<file path="src/rtl/cdb_arbiter_pkg.sv">
// rtl/cdb_arbiter_pkg.sv - shared constants for the common data bus arbiter
package cdb_arbiter_pkg;

  localparam int TAG_W   = 3;
  localparam int RDEST_W = 3;

  localparam logic [TAG_W-1:0] FREE = 3'd0;
  localparam logic [TAG_W-1:0] ADD1 = 3'd1;
  localparam logic [TAG_W-1:0] ADD2 = 3'd2;
  localparam logic [TAG_W-1:0] MUL1 = 3'd3;
  localparam logic [TAG_W-1:0] MUL2 = 3'd4;

  localparam logic [15:0] NO_VALUE = 16'hFFF0;

endpackage

</file>
<file path="src/rtl/cdb_arbiter_rr_priority_picker.sv">
// rtl/cdb_arbiter_rr_priority_picker.sv - combinational round-robin winner search
module rr_priority_picker #(
  parameter int N_REQ = 4,
  parameter int IDX_W = 2
) (
  input  logic [N_REQ-1:0] eligible_i,
  input  logic [IDX_W-1:0] last_i,
  output logic [N_REQ-1:0] winner_o,
  output logic             found_o
);

  logic [IDX_W:0] cand;

  // Walk indices last+1, last+2, ... wrapping at N_REQ; first eligible one wins.
  always_comb begin
    winner_o = '0;
    found_o  = 1'b0;
    cand     = '0;
    for (int k = 1; k <= N_REQ; k++) begin
      cand = {1'b0, last_i} + (IDX_W+1)'(k);
      if (cand >= (IDX_W+1)'(N_REQ)) begin
        cand = cand - (IDX_W+1)'(N_REQ);
      end
      if (!found_o && eligible_i[cand[IDX_W-1:0]]) begin
        winner_o[cand[IDX_W-1:0]] = 1'b1;
        found_o                   = 1'b1;
      end
    end
  end

endmodule

</file>
<file path="src/rtl/cdb_arbiter.sv">
// rtl/cdb_arbiter.sv - round-robin common data bus arbiter with registered broadcast
module cdb_arbiter
  import cdb_arbiter_pkg::*;
#(
  parameter int                N_REQ    = 4,
  parameter int                DATA_W   = 16,
  parameter logic [DATA_W-1:0] NO_VALUE = DATA_W'(cdb_arbiter_pkg::NO_VALUE)
) (
  input  logic                      Clock,
  input  logic                      Reset,
  input  logic [N_REQ-1:0]          Req,
  input  logic [N_REQ*DATA_W-1:0]   Req_Data,
  input  logic [N_REQ*RDEST_W-1:0]  Req_Rdest,
  input  logic                      Hold,
  output logic [N_REQ-1:0]          Grant,
  output logic                      CDB_Valid,
  output logic [TAG_W-1:0]          CDB_Tag,
  output logic [DATA_W-1:0]         CDB_Data,
  output logic [RDEST_W-1:0]        CDB_Rdest
);

  localparam int IDX_W = (N_REQ > 1) ? $clog2(N_REQ) : 1;

  logic [N_REQ-1:0]   grant_q, grant_d;
  logic               valid_q, valid_d;
  logic [TAG_W-1:0]   tag_q, tag_d;
  logic [DATA_W-1:0]  data_q, data_d;
  logic [RDEST_W-1:0] rdest_q, rdest_d;
  logic [IDX_W-1:0]   last_q, last_d;

  logic [N_REQ-1:0]   eligible;
  logic [N_REQ-1:0]   winner;
  logic               found;

  // A unit still holding Req during its Grant cycle must not win again.
  assign eligible = Req & ~grant_q;

  rr_priority_picker #(
    .N_REQ (N_REQ),
    .IDX_W (IDX_W)
  ) u_picker (
    .eligible_i (eligible),
    .last_i     (last_q),
    .winner_o   (winner),
    .found_o    (found)
  );

  always_comb begin
    grant_d = '0;
    valid_d = 1'b0;
    tag_d   = FREE;
    data_d  = NO_VALUE;
    rdest_d = '0;
    last_d  = last_q;
    if (found && !Hold) begin
      grant_d = winner;
      valid_d = 1'b1;
      for (int i = 0; i < N_REQ; i++) begin
        if (winner[i]) begin
          tag_d   = TAG_W'(i + 1);
          data_d  = Req_Data[i*DATA_W +: DATA_W];
          rdest_d = Req_Rdest[i*RDEST_W +: RDEST_W];
          last_d  = IDX_W'(i);
        end
      end
    end
  end

  // Last resets to the top index so index 0 is searched first.
  always_ff @(posedge Clock or posedge Reset) begin
    if (Reset) begin
      grant_q <= '0;
      valid_q <= 1'b0;
      tag_q   <= FREE;
      data_q  <= NO_VALUE;
      rdest_q <= '0;
      last_q  <= IDX_W'(N_REQ - 1);
    end else begin
      grant_q <= grant_d;
      valid_q <= valid_d;
      tag_q   <= tag_d;
      data_q  <= data_d;
      rdest_q <= rdest_d;
      last_q  <= last_d;
    end
  end

  assign Grant     = grant_q;
  assign CDB_Valid = valid_q;
  assign CDB_Tag   = tag_q;
  assign CDB_Data  = data_q;
  assign CDB_Rdest = rdest_q;

endmodule

</file>
<file path="config.mk">
export PLATFORM = ihp-sg13g2
export DESIGN_NAME = cdb_arbiter
export DESIGN_NICKNAME = d
export VERILOG_FILES = /design/src/rtl/cdb_arbiter_pkg.sv /design/src/rtl/cdb_arbiter_rr_priority_picker.sv /design/src/rtl/cdb_arbiter.sv
export SDC_FILE = /design/constraint.sdc
export NUM_CORES = 1
export LEC_CHECK = 0
export ABC_AREA = 0
export BUFFER_PORTS_ARGS = -buffer_cell sg13g2_buf_1
export CAP_MARGIN = 40
export CORE_ASPECT_RATIO = 1.1
export CORE_MARGIN = 24
export CORE_UTILIZATION = 45
export CTS_CLUSTER_DIAMETER = 60
export DETAILED_ROUTE_END_ITERATION = 12
export PLACE_DENSITY = 0.82
export SYNTH_ARGS = -nofsm -noshare
export SYNTH_HDL_FRONTEND = slang
export SYNTH_SLANG_ARGS = --single-unit
</file>
<file path="constraint.sdc">
create_clock -name Clock -period 1.2 [get_ports Clock]
set_input_delay 0.12 -clock Clock [delete_from_list [all_inputs] [get_ports Clock]]
set_output_delay 0.12 -clock Clock [all_outputs]
set_load 0.005 [all_outputs]
</file>
==> summary.txt, run 1 <==
Power density cells - 700 mW/mm^2
CTS sink cnt - 28
Synth warnings - 1
Max Cap Violations - 0
Area contributors post-synth - dfrbpq_1 (48%), a22oi_1 (6.4%), o21ai_1 (6.3%), a21oi_1 (6.0%), a21o_1 (5.7%)
R2R cell count - 9
Sequential cell area - 0.00138 sq mm
Rel. slew slack - 91.4%
Synthesized cell area - 0.00288 sq mm
Pins over their fanout limit - 0
Final Hold Fails - 0
Hold depth - 2
Clock Path Buffers - 2
Crit Path Class - reg2reg
IO Port Bufs - 109
Design area - 0.00405 sq mm
Worst Path Arrival - 1.26 ns
First-pass GRT wire length - 11.9 mm
Worst Path Max Fanout - 6
Die Span Y - 132 microns
Post-route minimum period - 1.19 ns
Clock transition at path regs - 0.05 ns
# Taps - 0
Rows - 21
P_leak - 145 nW
Non-Filler Instances - 339
Later-pin clock latency in the skew report - 0.20 ns
Routability cong. - 0.602
Routed WL - 8.71 mm
Worst vdd ir - 4.14 mV
Fmax - 0.840 GHz
Worst-Margin Slew - 0.216 ns
Antenna-violating nets left - 0
Nets@finish - 424
Die width - 124 microns
Final worst path period share - 99.2%
Initial antenna violation count - 0
Synth unique cells - 21
Tightest Hold Check Type - in2reg
Commonest cells after routing, fill and taps aside - buf_1 (128), inv_1 (28), dfrbpq_1 (26)
DRC viols - 0
WL per Instance - 25.7 microns
Yosys reg bits - 28
Vias in the first global route - 1680
Placed Cells - 325
Synth Net Count - 282
Startpoint Class - register
RR Startpoint - Grant[3]$_DFF_PP0_
H-Tree Depth - 2
GRT Resource Usage Total - 6.74%
Share of cells above drive strength 1 - 10.6%
Tot Pwr - 2.84 mW
CTS tree - done
WP data required - 1.27 ns
HP Start - Hold
TritonRoute pass-1 iters - 4
RSZ-0062 raised after global routing - yes
Clock Skews - 0.00682 ns
Filler Cell Count - 314
Critical path endpoint category - register
Vias/cell - 5.27
Syn avg cell area - 14.5 sq um
GR Overflow Total - 0
Half-perimeter wire length after placement - 7.38 mm
Synth Instances - 199
I/O pins - 110
Routed vias - 1788
CTS root buf - buf_4
Multi-input logic area - 0.00126 sq mm
DR iter-0 viols - 159
TritonCTS Buffers - 5
Synth area leader - dfrbpq_1
Critical Path Source - Grant[3]$_DFF_PP0_
Status - finished clean
N_diodes - 0
Largest net degree at the start of global routing - 9
Commonest non-fill, non-tap cell in the layout - buf_1
Top-area cell type share of the netlist area - 47.7%
Final setup vio count - 0
Hold buffer count at cts - 0
Core area - 0.00602 sq mm
Slew Limit Fails - 0
Initial Utilization - 47.8%
Placed cell area - 0.00382 sq mm
Area Growth Syn to Fin - 40.9%
Full die area - 0.0164 sq mm
Seq/Total Area, Yosys - 47.7%
-- metal layers --
metal | vias up | global-route usage [%] | routed length, microns
Metal1 | 964 | - | -
Metal2 | 771 | 18.4 | 4910
Metal3 | 53 | 9.44 | 3480
Metal4 | 0 | 0.169 | 324
Metal5 | - | 0 | 0
-- flip-flops by register name (all words and copies together), names as in the netlist --
| register | flops |
|---|---|
| CDB_Data | 16 |
| CDB_Rdest | 3 |
| CDB_Tag | 2 |
| CDB_Valid | 1 |
| Grant | 4 |
| last_q | 2 |
-- through the flow --
stage	hold WS (ns)	setup slack [ns]	util [%]	setup TNS (ns)
6_report	0.0593	0.00945	67.3	0
2_1_floorplan	0.179	0.155	-	0
3_5_place_dp	0.266	-0.0111	63.4	-0.0297
5_1_grt	0.0458	-0.0952	67.3	-0.905
3_3_place_gp	0.269	0.0311	63.4	0
4_1_cts	0.0554	0.0000191	64.8	0
-- cells in the mapped netlist --
library cell,count
dfrbpq_1,28
inv_1,28
o21ai_1,20
a21oi_1,19
a22oi_1,17
nor2_1,16
nand2b_1,15
a21o_1,13
nand2_1,13
buf_2,7
buf_1,5
nor2b_1,4
or2_1,3
a221oi_1,2
nand2b_2,2
nor2b_2,2
and2_1,1
buf_4,1
nand2_2,1
nor3_1,1
or3_1,1
-- area by class of cell --
class | instances | area share [%]
inverter | 28 | 3.76
clock buffer | 5 | 1.79
multi-input combinational | 130 | 31.0
timing repair buffer | 148 | 29.5
sequential | 28 | 33.9
-- kinds of logic after synthesis --
| logic type | after synthesis | share of synthesized area, % |
|---|---|---|
| buffers and inverters | 41 | 9.27 |
| AOI/OAI and AO/OA | 71 | 25.5 |
| and+or+nand+nor | 59 | 17.6 |
| DFF | 28 | 47.7 |
-- critical path: stages, from the launching register on --
cell      delay, ns
dfrbpq_1       0.19
nand2b_2       0.11
buf_1          0.08
nand2_2        0.05
a221oi_1       0.17
buf_2          0.14
buf_8          0.08
a21o_1         0.10
o21ai_1        0.07
a21oi_1        0.08
-- repair_timing --
action | 4_1_cts | 5_1_grt
setup buffers | 0 | 9
pin swaps | 1 | 15
resized for setup | 4 | 19
setup endpoints to repair | 7 | 21
-- path summary, 6_finish.rpt --
kind / slack (ns) / end
setup / recovery: 0.009 / CDB_Data[14]$_DFF_PP1_
hold / removal: 0.06 / Grant[3]$_DFF_PP0_
min in group asynchronous: 0.24 / CDB_Data[9]$_DFF_PP1_
max in group asynchronous: 0.67 / CDB_Valid$_DFF_PP0_
hold reg to reg: 0.39 / last_q[1]$_DFFE_PP1P_
setup reg to reg: 0.009 / CDB_Data[14]$_DFF_PP1_
-- where the power goes --
group	switching [mW]	internal, mW	total [mW]
Sequential	0.0474	1.52	1.56
Combinational	0.469	0.469	0.938
Clock	0.180	0.154	0.334
Total	0.696	2.14	2.84
Note: power is estimated with default switching activity, not from simulation.
==> run 2: changes to the inputs <==
--- a/config.mk
+++ b/config.mk
@@ -14,6 +14,7 @@
 export CTS_CLUSTER_DIAMETER = 60
 export DETAILED_ROUTE_END_ITERATION = 12
 export PLACE_DENSITY = 0.82
+export SETUP_SLACK_MARGIN = 0.5
 export SYNTH_ARGS = -nofsm -noshare
 export SYNTH_HDL_FRONTEND = slang
 export SYNTH_SLANG_ARGS = --single-unit
==> summary.txt, run 2 (synthesized netlist as in run 1, its figures left out) <==
Status - finished clean
Place WS - 0.0114 ns
IO Port Bufs - 109
Tightest Hold Check Type - in2reg
Crit Path Class - reg2reg
Worst R2R Setup Slack - 0.03 ns
Multi-input logic area - 0.00126 sq mm
TritonCTS Buffers - 5
Worst Path Max Fanout - 4
Critical path endpoint category - register
Critical Path Source - Grant[3]$_DFF_PP0_
CTS sink cnt - 28
Core area - 0.00602 sq mm
Rel. slew slack - 91.8%
RR Startpoint - Grant[3]$_DFF_PP0_
H-Tree Depth - 2
Full die area - 0.0164 sq mm
DRC viols - 0
Max Cap Violations - 0
P_leak - 139 nW
Clock Skews - 0.00736 ns
Half-perimeter wire length after placement - 7.26 mm
CTS tree - done
R2R cell count - 8
Worst r2r dst - CDB_Data[12]$_DFF_PP1_
Worst vdd ir - 8.48 mV
Vias/cell - 5.35
Setup WS post-layout - 0.0269 ns
Final Hold Fails - 0
Initial antenna violation count - 0
Later-pin clock latency in the skew report - 0.19 ns
Antenna-violating nets left - 0
N_diodes - 0
CTS root buf - buf_4
Commonest non-fill, non-tap cell in the layout - buf_1
TritonRoute pass-1 iters - 5
Initial Utilization - 47.8%
Share of cells above drive strength 1 - 14.4%
Vias in the first global route - 1789
Rows - 21
Power density cells - 697 mW/mm^2
Commonest cells after routing, fill and taps aside - buf_1 (131), inv_1 (25), dfrbpq_1 (22)
Nets@finish - 431
GR Overflow Total - 0
DR iter-0 viols - 108
Crit path to - CDB_Data[12]$_DFF_PP1_
Worst Path Arrival - 1.25 ns
Clock transition at path regs - 0.05 ns
Startpoint Class - register
Routed vias - 1863
GRT Resource Usage Total - 7.06%
Die width - 124 microns
Sequential cell area - 0.00138 sq mm
First-pass GRT wire length - 12.6 mm
Largest net degree at the start of global routing - 9
Pins over their fanout limit - 0
Fmax - 0.852 GHz
Area Growth Syn to Fin - 44.9%
Filler Cell Count - 313
Max reg flops - 16
Final worst path period share - 97.8%
WP data required - 1.27 ns
WL per Instance - 25.4 microns
Die Span Y - 132 microns
RSZ-0062 raised after global routing - yes
I/O pins - 110
Post-route minimum period - 1.17 ns
Final setup vio count - 0
Clock Path Buffers - 2
Routed WL - 8.84 mm
Tot Pwr - 2.90 mW
Routability cong. - 0.587
# Taps - 0
Worst-Margin Slew - 0.205 ns
Slew Limit Fails - 0
[run 2: cell count changes in the layout (fill, tap and decap cells not counted)]
cell / change
inv_1: -3
nor2_1: -1
nor2_2: +1
dfrbpq_2: +4
dfrbpq_1: -4
buf_1: +3
buf_4: +1
buf_2: +4
inv_4: +1
inv_2: +2
buf_8: +1
[run 2: cell type report]
type                    instances  share of cell area (%)
flip-flops and latches         28                    33.2
repair buffers                155                    30.7
multi-input cells             130                    30.2
inverters                      28                    3.87
clock buffers                   7                    2.09
[run 2: critical path: stages, from the launching register on]
cell,delay [ns]
dfrbpq_2,0.19
nand2b_2,0.13
o21ai_1,0.11
a221oi_1,0.10
buf_2,0.14
buf_1,0.09
a21o_1,0.11
o21ai_1,0.11
a21oi_1,0.08
[run 2: repair_timing]
action / 4_1_cts / 5_1_grt
pin swaps: 21 / 14
gates cloned: 0 / 0
hold buffers: 0 / 0
gates resized for setup: 14 / 12
setup buffers: 17 / 5
setup endpoints to repair: 28 / 31
[run 2: per-layer routing]
layer   track usage [%]  vias to the layer above  routed length, microns
Metal5                0                        -                       0
Metal4                0                        0                     414
Metal3             9.94                       75                    3550
Metal2             19.5                      808                    4880
Metal1                -                      980                       -
[run 2: how the worst min path moves through the flow]
stage / startpoint / endpoint / slack (ns) / cells after the start
3_3_place_gp: Hold / Grant[3]$_DFF_PP0_ / 0.27 / 2
6_report: Hold / Grant[3]$_DFF_PP0_ / 0.07 / 2
5_1_grt: Hold / Grant[3]$_DFF_PP0_ / 0.07 / 2
4_1_cts: Hold / Grant[3]$_DFF_PP0_ / 0.06 / 2
3_5_place_dp: Hold / Grant[3]$_DFF_PP0_ / 0.27 / 2
2_1_floorplan: Hold / Grant[3]$_DFF_PP0_ / 0.18 / 1
[run 2: stage by stage]
step / instance area (sq um) / utilization (%) / hold WS [ns] / cells / TNS (ns)
after global routing: 4170 / 69.3 / 0.0700 / 348 / -0.212
final: 4170 / 69.3 / 0.0723 / 348 / 0
after global placement: 3810 / 63.3 / 0.273 / 319 / 0
after floorplan: 2910 / - / 0.179 / 199 / 0
after CTS: 4090 / 67.9 / 0.0639 / 343 / 0
after detailed placement: 3810 / 63.3 / 0.273 / 319 / 0
[run 2: power by group]
group          internal, mW  switching (mW)
Clock                 0.173           0.183
Sequential             1.52          0.0423
Combinational         0.493           0.492
Total                  2.19           0.717
==> run 3: changes to the inputs <==
--- a/config.mk
+++ b/config.mk
@@ -10,11 +10,12 @@
 export CAP_MARGIN = 40
 export CORE_ASPECT_RATIO = 1.1
 export CORE_MARGIN = 24
-export CORE_UTILIZATION = 45
+export CORE_UTILIZATION = 46
 export CTS_CLUSTER_DIAMETER = 60
 export DETAILED_ROUTE_END_ITERATION = 12
 export PLACE_DENSITY = 0.82
 export SETUP_SLACK_MARGIN = 0.5
 export SYNTH_ARGS = -nofsm -noshare
 export SYNTH_HDL_FRONTEND = slang
+export SYNTH_HIERARCHICAL = 1
 export SYNTH_SLANG_ARGS = --single-unit
==> summary.txt, run 3 <==
Status - finished, violations left
Failing checks - setup timing
Setup TNS - -1.41 ns
Clock Path Buffers - 2
CTS tree - done
Setup WS post-layout - -0.155 ns
Max reg flops - 16
Critical path endpoint category - register
Multi-input logic area - 0.00151 sq mm
Worst vdd ir - 8.01 mV
GRT Resource Usage Total - 7.94%
First-pass GRT wire length - 14.6 mm
Worst-Margin Slew - 0.231 ns
Synth unique cells - 25
Post-route minimum period - 1.35 ns
Nets@finish - 474
Rows - 21
Commonest non-fill, non-tap cell in the layout - buf_1
CTS root buf - buf_4
Power density cells - 804 mW/mm^2
Final core occ - 79.3%
RSZ-0062 raised after global routing - yes
Synth Net Count - 298
CP max stage delay - 0.19 ns
Full die area - 0.0168 sq mm
Initial antenna violation count - 0
Sequential cell area - 0.00138 sq mm
WL per Instance - 27.1 microns
Rel. slew slack - 90.8%
WP data required - 1.28 ns
GR Overflow Total - 0
Area Growth Syn to Fin - 59.9%
Antenna-violating nets left - 0
Area contributors post-synth - dfrbpq_1 (45%), a21oi_1 (10%), o21ai_1 (8.9%), nand2b_1 (8.0%), inv_1 (3.6%)
P_leak - 123 nW
Core area - 0.00617 sq mm
Tightest Hold Check Type - in2reg
Top-area cell type share of the netlist area - 44.8%
Hold buffer count at cts - 0
Routed WL - 10.6 mm
Crit Path Class - reg2reg
Startpoint Class - register
Synth Instances - 215
Routed vias - 2144
CTS sink cnt - 28
Syn avg cell area - 14.2 sq um
Commonest cells post-synth - a21oi_1 (35), o21ai_1 (30), dfrbpq_1 (28)
DR iter-0 viols - 187
Clock transition at path regs - 0.05 ns
Half-perimeter wire length after placement - 7.73 mm
Initial Utilization - 49.6%
Crit path max-delay cell type - dfrbpq_2
Synth area leader - dfrbpq_1
Place WS - -0.0999 ns
Count leader, synth - a21oi_1
Post-synth top flop - dfrbpq_1
Yosys reg bits - 28
Largest net degree at the start of global routing - 9
IO Port Bufs - 109
Fmax - 0.738 GHz
# Taps - 0
Pins over their fanout limit - 0
Worst Path Max Fanout - 6
Commonest cells after routing, fill and taps aside - buf_1 (154), o21ai_1 (30), nand2b_1 (27), a21oi_1 (27), dfrbpq_1 (24)
Most frequent CP cell - nor2b_2
CP cell instances - nor2b_2 -> inv_2 -> o21ai_1 -> a21oi_2 -> buf_8 -> nor2b_2 -> buf_1 -> a221oi_1 -> or3_1 -> a21oi_1
Die width - 126 microns
Vias in the first global route - 2112
Filler Cell Count - 261
Worst Path Arrival - 1.43 ns
I/O pins - 110
Clock Skews - 0.00872 ns
Share of cells above drive strength 1 - 19.4%
Max Cap Violations - 0
Slew Limit Fails - 0
Non-Filler Instances - 392
Synthesized cell area - 0.00306 sq mm
Routability cong. - 0.585
TritonCTS Buffers - 5
DRC viols - 0
H-Tree Depth - 2
Final setup vio count - 20
Synth warnings - 4
N_diodes - 0
Seq/Total Area, Yosys - 44.8%
Vias/cell - 5.47
Placed Cells - 351
Final Hold Fails - 0
Later-pin clock latency in the skew report - 0.20 ns
Final worst path period share - 113%
TritonRoute pass-1 iters - 4
Die Span Y - 134 microns
==> run 3: stage by stage <==
| stage | power (mW) | hold slack, ns | instance area, sq um |
|---|---|---|---|
| after floorplan | 2.61 | 0.234 | 3210 |
| after detailed placement | 3.04 | 0.298 | 4150 |
| after global routing | 4.16 | 0.0980 | 4900 |
| after global placement | 3.00 | 0.294 | 4150 |
| final | 3.93 | 0.101 | 4900 |
| after CTS | 3.68 | 0.0823 | 4660 |
==> run 3: worst paths after layout <==
| check | startpoint | end | slack, ns | cells after the start |
|---|---|---|---|---|
| setup reg to reg | Grant[3]$_DFF_PP0_ | CDB_Rdest[1]$_DFF_PP0_ | -0.15 | 10 |
| min in group asynchronous | Reset | CDB_Rdest[0]$_DFF_PP0_ | 0.18 | 2 |
| max in group asynchronous | Reset | Grant[3]$_DFF_PP0_ | 0.72 | 3 |
| hold reg to reg | last_q[0]$_DFFE_PP1P_ | last_q[0]$_DFFE_PP1P_ | 0.43 | 3 |
| setup / recovery | Grant[3]$_DFF_PP0_ | CDB_Rdest[1]$_DFF_PP0_ | -0.15 | 10 |
| hold / removal | Req_Rdest[9] | CDB_Rdest[0]$_DFF_PP0_ | 0.10 | 3 |
==> run 3: logic make-up after synthesis <==
kind of cell | Yosys count | synth area share (%)
flops | 28 | 44.8
simple gates | 75 | 22.5
compound gates | 75 | 23.8
buf+inv | 37 | 8.89
==> run 3: cell type report <==
cell class                      count  share of cell area, %
Clock buffer                        8                   1.93
Inverter                           21                   3.04
Multi-Input combinational cell    150                   30.8
Sequential cell                    28                   28.2
Timing Repair Buffer              185                   36.1
==> run 3: timing repair <==
action	CTS	global route
endpoints found under the setup margin	28	30
pin swaps	13	17
setup buffers	19	14
endpoints found under the hold margin	0	0
gates resized for setup	40	21
==> run 3: routing by layer <==
metal   track usage, %  routed length [microns]  part of all wire, %  vias up
Metal1               -                        -                    -     1095
Metal2            20.5                     5930                   56      980
Metal3            12.1                     4330                   41       69
Metal4           0.223                      360                  3.4        0
Metal5               0                        0                    0        -
==> run 3: power breakdown <==
| part | internal [mW] | total, mW | switching, mW |
|---|---|---|---|
| logic | 0.966 | 1.88 | 0.914 |
| registers | 1.62 | 1.67 | 0.0549 |
| clock network | 0.182 | 0.382 | 0.199 |
| total | 2.77 | 3.93 | 1.17 |
==> run 3: worst max-delay path: cells and delay by family, from the launching register on <==
kind                   cells  cell delay [ns]
AO/OA/AOI/OAI              4             0.41
AND/OR/NAND/NOR            3             0.39
buffers and inverters      3             0.25
flip-flops                 1             0.19
